**src/rtl/dmem_arb_pkg.sv**
```systemverilog
// Shared types and defaults for the data-memory arbiter: read-owner FSM states,
// owner encoding and the default external-port starvation bound.
package dmem_arb_pkg;

  localparam int unsigned STARVE_MAX_DEFAULT = 4;

  typedef enum logic [1:0] {
    IDLE,
    RD_CPU,
    RD_EXT
  } rd_state_e;

  typedef enum logic {
    OWN_CPU,
    OWN_EXT
  } owner_e;

endpackage

```
**src/rtl/starve_counter.sv**
```systemverilog
// Saturating wait counter for the external port; sat_o flags that the
// external requester has waited the full bound and must win next.
module starve_counter #(
  parameter int unsigned MaxCnt = 4,
  parameter int unsigned CntW   = (MaxCnt < 1) ? 1 : $clog2(MaxCnt + 1)
) (
  input  logic clk_i,
  input  logic rst_i,
  input  logic inc_i,
  input  logic clr_i,
  output logic sat_o
);

  logic [CntW-1:0] cnt_q, cnt_d;

  assign sat_o = (cnt_q == CntW'(MaxCnt));

  always_comb begin
    cnt_d = cnt_q;
    if (clr_i) begin
      cnt_d = '0;
    end else if (inc_i && !sat_o) begin
      cnt_d = cnt_q + 1'b1;
    end
  end

  always_ff @(posedge clk_i) begin
    if (rst_i) begin
      cnt_q <= '0;
    end else begin
      cnt_q <= cnt_d;
    end
  end

endmodule

```
**src/rtl/dmem_arbiter.sv**
```systemverilog
// Two-port arbiter sharing one single-cycle-latency SRAM between the CPU MEM stage
// and an external host, with starvation-bounded CPU priority and range checking.
module dmem_arbiter
  import dmem_arb_pkg::*;
#(
  parameter int unsigned ADDR_W     = 10,
  parameter int unsigned DATA_W     = 32,
  parameter int unsigned STARVE_MAX = STARVE_MAX_DEFAULT
) (
  input  logic              clk,
  input  logic              rst,
  input  logic              enable,
  input  logic              cpu_req,
  input  logic              cpu_wen,
  input  logic [31:0]       cpu_addr,
  input  logic [DATA_W-1:0] cpu_wdata,
  output logic              cpu_gnt,
  output logic              cpu_stall,
  output logic              cpu_rvalid,
  output logic [DATA_W-1:0] cpu_rdata,
  input  logic              ext_req,
  input  logic              ext_wen,
  input  logic [31:0]       ext_addr,
  input  logic [DATA_W-1:0] ext_wdata,
  output logic              ext_gnt,
  output logic              ext_rvalid,
  output logic [DATA_W-1:0] ext_rdata,
  output logic [ADDR_W-1:0] mem_addr,
  output logic              mem_wen,
  output logic              mem_ren,
  output logic [DATA_W-1:0] mem_wdata,
  input  logic [DATA_W-1:0] mem_rdata,
  output logic              addr_err
);

  rd_state_e         state_q, state_d;
  logic              err_q, err_d;
  logic              starve_sat;
  logic              ext_pri;
  owner_e            owner;
  logic [31:0]       sel_addr;
  logic              sel_wen;
  logic              any_gnt;
  logic              oor;
  logic [DATA_W-1:0] rd_data;

  starve_counter #(
    .MaxCnt (STARVE_MAX)
  ) u_starve_counter (
    .clk_i (clk),
    .rst_i (rst),
    .inc_i (ext_req & ~ext_gnt),
    .clr_i (ext_gnt),
    .sat_o (starve_sat)
  );

  // Host wins contention while the CPU is halted or once it has waited long enough.
  assign ext_pri = ~enable | starve_sat;

  always_comb begin
    cpu_gnt = 1'b0;
    ext_gnt = 1'b0;
    if (!rst) begin
      if (cpu_req && ext_req) begin
        ext_gnt = ext_pri;
        cpu_gnt = ~ext_pri;
      end else begin
        cpu_gnt = cpu_req;
        ext_gnt = ext_req;
      end
    end
  end

  assign owner     = ext_gnt ? OWN_EXT : OWN_CPU;
  assign sel_addr  = (owner == OWN_EXT) ? ext_addr : cpu_addr;
  assign sel_wen   = (owner == OWN_EXT) ? ext_wen : cpu_wen;
  assign mem_wdata = (owner == OWN_EXT) ? ext_wdata : cpu_wdata;
  assign any_gnt   = cpu_gnt | ext_gnt;
  assign oor       = |sel_addr[31:ADDR_W];

  assign mem_addr  = sel_addr[ADDR_W-1:0];
  assign mem_wen   = any_gnt & sel_wen & ~oor;
  assign mem_ren   = any_gnt & ~sel_wen & ~oor;
  assign cpu_stall = cpu_req & ~cpu_gnt;

  always_comb begin
    state_d = IDLE;
    err_d   = any_gnt & oor;
    if (any_gnt && !sel_wen) begin
      state_d = (owner == OWN_EXT) ? RD_EXT : RD_CPU;
    end
  end

  always_ff @(posedge clk) begin
    if (rst) begin
      state_q <= IDLE;
      err_q   <= 1'b0;
    end else begin
      state_q <= state_d;
      err_q   <= err_d;
    end
  end

  // err_q belongs to the access that put the FSM in a read state, so it zeroes that data.
  assign rd_data    = err_q ? '0 : mem_rdata;
  assign addr_err   = err_q;
  assign cpu_rvalid = (state_q == RD_CPU) & ~rst;
  assign ext_rvalid = (state_q == RD_EXT) & ~rst;
  assign cpu_rdata  = cpu_rvalid ? rd_data : '0;
  assign ext_rdata  = ext_rvalid ? rd_data : '0;

endmodule

```
**config.mk**
```make
export PLATFORM = asap7
export DESIGN_NAME = dmem_arbiter
export DESIGN_NICKNAME = d
export VERILOG_FILES = /design/src/rtl/dmem_arb_pkg.sv /design/src/rtl/starve_counter.sv /design/src/rtl/dmem_arbiter.sv
export SDC_FILE = /design/constraint.sdc
export NUM_CORES = 1
export LEC_CHECK = 0
export BUFFER_PORTS_ARGS = -buffer_cell BUFx3_ASAP7_75t_R
export CORE_MARGIN = 3
export CORE_UTILIZATION = 25
export CORNER = TC
export CTS_CLUSTER_DIAMETER = 30
export CTS_CLUSTER_SIZE = 30
export DETAILED_ROUTE_END_ITERATION = 8
export HOLD_SLACK_MARGIN = 10.0
export PLACE_DENSITY = 0.7
export SYNTH_ARGS = -nofsm -noshare
export SYNTH_HDL_FRONTEND = slang
export SYNTH_SLANG_ARGS = --single-unit
```
**constraint.sdc**
```tcl
# times in ps, capacitances in fF
create_clock -name clk -period 260 [get_ports clk]
set_input_delay 13 -clock clk [delete_from_list [all_inputs] [get_ports clk]]
set_output_delay 13 -clock clk [all_outputs]
set_load 5 [all_outputs]
```
==> impl_metrics.toml, run 1 <==
[synthesis]
synth_top_area_share_pct = 45.4
syn_avg_cell_area_um2 = 0.0922
synthTopCellsByArea = "AND3x1 45%, AO21x1 17%, BUFx2 8.4%"
synth.distinct_cells = 21
ys_seq_area_share_pct = 8.11
synth_area_leader_cell = "AND3x1"
yosysWarnings = 1
synthesis.area_um2 = 21.6
postSynthCellCount = 234
synthesis.nets = 401
ys_ff_latch = 6

[sta]
worst_pin_slew_ps = 70.1
skew_ps = 3.21
rsz0062_at_grt = "yes"
slew-limit-headroom_pct = 78.1
hold_viol = 0
hold_ws_ps = 15.4
min_period_over_period_pct = 99.9
setup_ws_ps = 0.155
maxSlewViolCount = 0
period_minus_slack_ps = 260
fmax_mhz = 3850
setup-violations-final = 0

[worst_setup_path]
worstPathMaxFanout = 5
end_kind = "output port"
critPathBufInv = 2
reg2reg_depth = 5
cp_data_arrival_time_ps = 247
crit_family = "compound AO/OA/AOI/OAI gates"
critPathMaxStageDelay_ps = 63
worstPathCellList = "AO31x2 -> BUFx6f -> AND3x1 -> AO32x1 -> BUFx3"
slowest_stage = "DFFHQNx1"
required_ps = 247
cp-start-kind = "flop"
path_class = "flop to output port"
crit_cells = 5

[place]
port-buffer-count = 280
dp_slack_ps = 28.8
place_area_um2 = 47.3
routabilityCongestion = 0.619
hpwl_mm = 1.57

[cells_and_area]
area_growth_pct = 126
fillers = 490
fin_nets = 681
antenna_cells = 0
final_core_utilization_pct = 59.3
fin_area_um2 = 48.8
final_layout_size_suffix_gt1_share_pct = 61.6

[floorplan]
dieArea_um2 = 234
initial_utilization_pct = 26.2
fp.dieW_um = 15.3
rows = 33
ios = 281
core_area_um2 = 82.3
die_h_um = 15.3

[grt]
first_global_vias = 3502
track_usage_pct = 8.21
grt_start_max_net_pins = 57
grt-ovfl-total = 0
grt_pass1_wl_mm = 2.25

[route]
drc = 0
postRouteWirelength_mm = 1.72
vias = 3603
wl_m2_um = 363
drtIter0Drc = 96
first_pass_iters = 4
m4_wirelength_um = 457
drtAntennaViolNets = 0
route.m3.wl_um = 594
wl_per_cell_um = 2.97
routed_via_density = 6.22

[cts]
cts_num_sinks = 6
clock_path_buffers = 2
clkTransAtPathRegs_ps = 16
cts-root-buf = "BUFx2"
cts_buffers = 3
h-tree-depth = 1
clk_latency_ps = 38
cts_tree = "built"

[pwr]
powerDensity_nw_per_um2 = 5060
vdd_drop_max_uv = 1370
fin_total_pwr_w = 0.000247
p_leak_nw = 56.2

[worst_hold_path]
hold_depth = 4
min_path_type = "input pin to flop"

[status]
status = "complete, no violations"

[flow_run]
cap_violations = 0
registers in the layout, summed over array words and instances, names as in the netlist:
| register | flops |
|---|---|
| u_starve_counter.cnt_q | 3 |
| state_q | 2 |
| addr_err | 1 |
cell usage after synthesis, drive strengths merged:
master / n
BUF: 25
OR5: 4
AOI21: 1
AND3: 112
NAND2: 3
OR3: 6
AO31: 1
AND2: 3
OA21: 1
AO32: 2
DFFHQN: 6
INV: 11
XNOR2: 1
AO33: 1
NOR2: 5
OR4: 6
OAI21: 1
OA211: 1
AO21: 43
NOR3: 1
final cells by class:
cell class | instances | area [um2] | share of cell area (%)
clock buffer | 4 | 0.292 | 0.597
inverter | 11 | 0.510 | 1.05
multi-input combinational | 192 | 17.6 | 36.0
sequential | 6 | 1.76 | 3.61
tap | 66 | 1.92 | 3.94
timing repair buffer | 300 | 26.8 | 54.8
layout by cell type, fill, tap and decap left out, types with 2 or more instances in the layout:
cell type / netlist / layout
AND2x2: 3 / 3
AND3x1: 112 / 112
AO21x1: 43 / 43
AO32x1: 2 / 2
BUFx2: 25 / 8
BUFx3: 0 / 287
BUFx6f: 0 / 6
DFFHQNx1: 6 / 5
INVx1: 10 / 9
INVx2: 1 / 2
NAND2x1: 3 / 2
NOR2x1: 5 / 5
OR3x1: 6 / 6
OR4x1: 6 / 6
OR5x1: 4 / 4
power breakdown:
part	leakage (nW)	internal [W]	total, W	switching, W
clock	0.273	0.0000154	0.0000268	0.0000113
sequential	1.39	0.0000289	0.0000307	0.00000176
combinational	54.5	0.000101	0.000190	0.0000889
per-layer routing:
metal / vias up / share of wire (%) / GRT usage, %
M7: - / 0 / 0
M6: 0 / 0 / 0
M5: 0 / 18 / 7.94
M4: 168 / 27 / 11.6
M3: 386 / 34 / 12.6
M2: 1623 / 21 / 9.96
M1: 1426 / - / -
logic make-up (layout without fill, tap and decap cells):
kind of cell / after synthesis / count (layout) / share of synthesized area [%]
DFF: 6 / 6 / 8.11
AOI/OAI and AO/OA: 51 / 51 / 22.4
xor gates and xnor gates: 1 / 1 / 0.743
buffers and inverters: 36 / 315 / 10.7
and+or+nand+nor: 140 / 140 / 58.0
per-stage QoR:
| step | instances | setup TNS [ps] |
|---|---|---|
| floorplan | 234 | 0 |
| global placement | 566 | 0 |
| detailed placement | 566 | 0 |
| CTS | 574 | -60.9 |
| global route | 579 | -324 |
| finish | 579 | 0 |
worst register-to-register path, delay by kind of cell, from the launching register on:
kind                   cells  stage delay, ps
and+or+nand+nor            4             104
DFF                        1              64
buffers and inverters      1              21
path summary, 6_finish.rpt:
path	start	endpoint	slack [ps]
max	u_starve_counter.cnt_q[1]$_SDFFE_PP0P_	mem_ren	0.2
min	cpu_wen	state_q[0]$_SDFF_PP0_	15
max reg2reg	u_starve_counter.cnt_q[0]$_SDFFE_PP0P_	u_starve_counter.cnt_q[1]$_SDFFE_PP0P_	62
min reg2reg	u_starve_counter.cnt_q[1]$_SDFFE_PP0P_	u_starve_counter.cnt_q[1]$_SDFFE_PP0P_	94
repair_timing:
item | CTS | global route
cloned | 0 | 2
resized for setup | 7 | 9
pin swaps | 1 | 6
endpoints found under the hold margin | 3 | 0
setup endpoints to repair | 31 | 64
setup buffers | 1 | 3
hold buffers | 3 | 0
Power figures use the tool's default switching activity.
==> inputs of run 2 (changes only) <==
--- a/config.mk
+++ b/config.mk
@@ -14,6 +14,7 @@
 export DETAILED_ROUTE_END_ITERATION = 8
 export HOLD_SLACK_MARGIN = 10.0
 export PLACE_DENSITY = 0.7
+export REMOVE_ABC_BUFFERS = 1
 export SYNTH_ARGS = -nofsm -noshare
 export SYNTH_HDL_FRONTEND = slang
 export SYNTH_SLANG_ARGS = --single-unit
==> run 2 against run 1 <==
Compared with the run above: the run now ends with setup timing unresolved; final cell count increased by 1.2%; critical path depth increased by 2; clock-buffer cell count stayed put; first-iteration DRC count shrank 16%; utilization rose by 1.8 points; critical path type unchanged; largest power group unchanged.
==> impl_metrics.toml, run 2 (synthesis gave the netlist of run 1 again) <==
[grt]
grt_start_max_net_pins = 44
grt_pass1_wl_mm = 2.42
track_usage_pct = 8.78
grt-ovfl-total = 0
first_global_vias = 3528

[floorplan]
rows = 33
initial_utilization_pct = 26.2
dieArea_um2 = 234
ios = 281
fp.dieW_um = 15.3
die_h_um = 15.3
core_area_um2 = 82.3

[worst_setup_path]
critPathBufInv = 4
reg2reg_slack_ps = 53
startpoint = "u_starve_counter.cnt_q[2]$_SDFFE_PP0P_"
r2r_end = "u_starve_counter.cnt_q[1]$_SDFFE_PP0P_"
path_class = "flop to output port"
cp_data_arrival_time_ps = 261
reg2reg_depth = 5
worstPathCellList = "INVx2 -> AO31x2 -> BUFx6f -> BUFx12f -> AND3x1 -> AO32x1 -> BUFx3"
rr_startpoint = "u_starve_counter.cnt_q[0]$_SDFFE_PP0P_"
worstPathMaxFanout = 6
critPathCapture = "mem_ren"
end_kind = "output port"
required_ps = 247
slowest_stage = "DFFHQNx1"
cp-start-kind = "flop"
crit_cells = 7
critPathMaxStageDelay_ps = 59
crit_family = "buffers and inverters"

[sta]
slew-limit-headroom_pct = 74.7
fmax_mhz = 3640
setup_ws_ps = -14.5
hold_viol = 0
maxSlewViolCount = 0
min_period_over_period_pct = 106
tns_ps = -326
skew_ps = 2.55
worst_pin_slew_ps = 80.8
setup-violations-final = 43
period_minus_slack_ps = 274
rsz0062_at_grt = "yes"

[route]
postRouteWirelength_mm = 1.88
drc = 0
drtIter0Drc = 81
vias = 3765
routed_via_density = 6.42
drtAntennaViolNets = 0
wl_per_cell_um = 3.21
first_pass_iters = 4

[cts]
cts_num_sinks = 6
clkTransAtPathRegs_ps = 14
cts_buffers = 3
h-tree-depth = 1
clk_latency_ps = 37
clock_path_buffers = 2
cts_tree = "built"
cts-root-buf = "BUFx2"

[flow_run]
cap_violations = 0

[pwr]
p_leak_nw = 59.1
fin_total_pwr_w = 0.000255
vdd_drop_max_uv = 1270
powerDensity_nw_per_um2 = 5070

[status]
violations = "setup timing"
status = "finished with violations"

[worst_hold_path]
min_path_type = "input pin to flop"

[cells_and_area]
layout_common_cells = "290 x BUFx3, 112 x AND3x1, 43 x AO21x1, 9 x INVx1"
top_register = "u_starve_counter.cnt_q"
largest_reg_flops = 3
fin_cells = 586
layout_commonest_cell = "BUFx3"
fin_nets = 688
fillers = 555
final_layout_size_suffix_gt1_share_pct = 62.1
area_growth_pct = 133
antenna_cells = 0

[place]
routabilityCongestion = 0.571
dp.cells = 563
hpwl_mm = 1.63
port-buffer-count = 280
dp_slack_ps = 20.5
==> run 2: worst min-delay path, stage by stage <==
cell,delay [ps]
BUFx2,14
BUFx3,16
INVx1,6
AND3x1,15
==> run 2: timing repair <==
item,CTS,global route
pin swaps,21,4
gates resized for setup,13,11
setup endpoints to repair,44,44
setup buffers,5,5
hold buffers,3,0
gates cloned,3,3
endpoints found under the hold margin,3,0
==> run 2: metal layers <==
metal / up-vias / track usage, % / share of wire, % / wire length, um
M7: - / 0 / 0 / 0
M6: 0 / 0 / 0 / 0
M5: 2 / 10.2 / 22 / 412
M4: 217 / 8.33 / 20 / 367
M3: 397 / 13.9 / 36 / 672
M2: 1709 / 12.3 / 23 / 427
M1: 1440 / - / - / -
==> run 2: how the worst min path moves through the flow <==
| stage | startpoint | to | slack (ps) | cells past startpoint |
|---|---|---|---|---|
| after global placement | ext_wen | state_q[1]$_SDFF_PP0_ | 38 | 3 |
| final | ext_wen | state_q[1]$_SDFF_PP0_ | 16 | 4 |
| after floorplan | ext_wen | state_q[1]$_SDFF_PP0_ | 21 | 2 |
| after global routing | ext_wen | state_q[1]$_SDFF_PP0_ | 18 | 4 |
| after detailed placement | ext_wen | state_q[1]$_SDFF_PP0_ | 38 | 3 |
| after CTS | ext_wen | state_q[1]$_SDFF_PP0_ | 16 | 4 |
==> run 2: layout make-up <==
| type | instances | area (um2) | area share (%) |
|---|---|---|---|
| timing repair buffer | 307 | 28.2 | 56.0 |
| sequential | 6 | 1.76 | 3.51 |
| multi-input combinational | 192 | 17.6 | 35.1 |
| tap | 66 | 1.92 | 3.83 |
| inverter | 11 | 0.510 | 1.02 |
| clock buffer | 4 | 0.292 | 0.580 |
==> run 2: stage by stage <==
step	util (%)	cell area, um2	hold slack, ps
finish	61.1	50.3	16.1
global route	61.1	50.3	17.6
CTS	59.4	48.9	15.6
detailed placement	57.3	47.2	38.5
global placement	57.3	47.2	37.6
floorplan	-	19.8	20.6
==> run 2: where the power goes <==
| group | internal (W) | switching (W) |
|---|---|---|
| Clock | 0.0000154 | 0.0000105 |
| Combinational | 0.000106 | 0.0000925 |
| Sequential | 0.0000290 | 0.00000115 |
| Total | 0.000151 | 0.000104 |
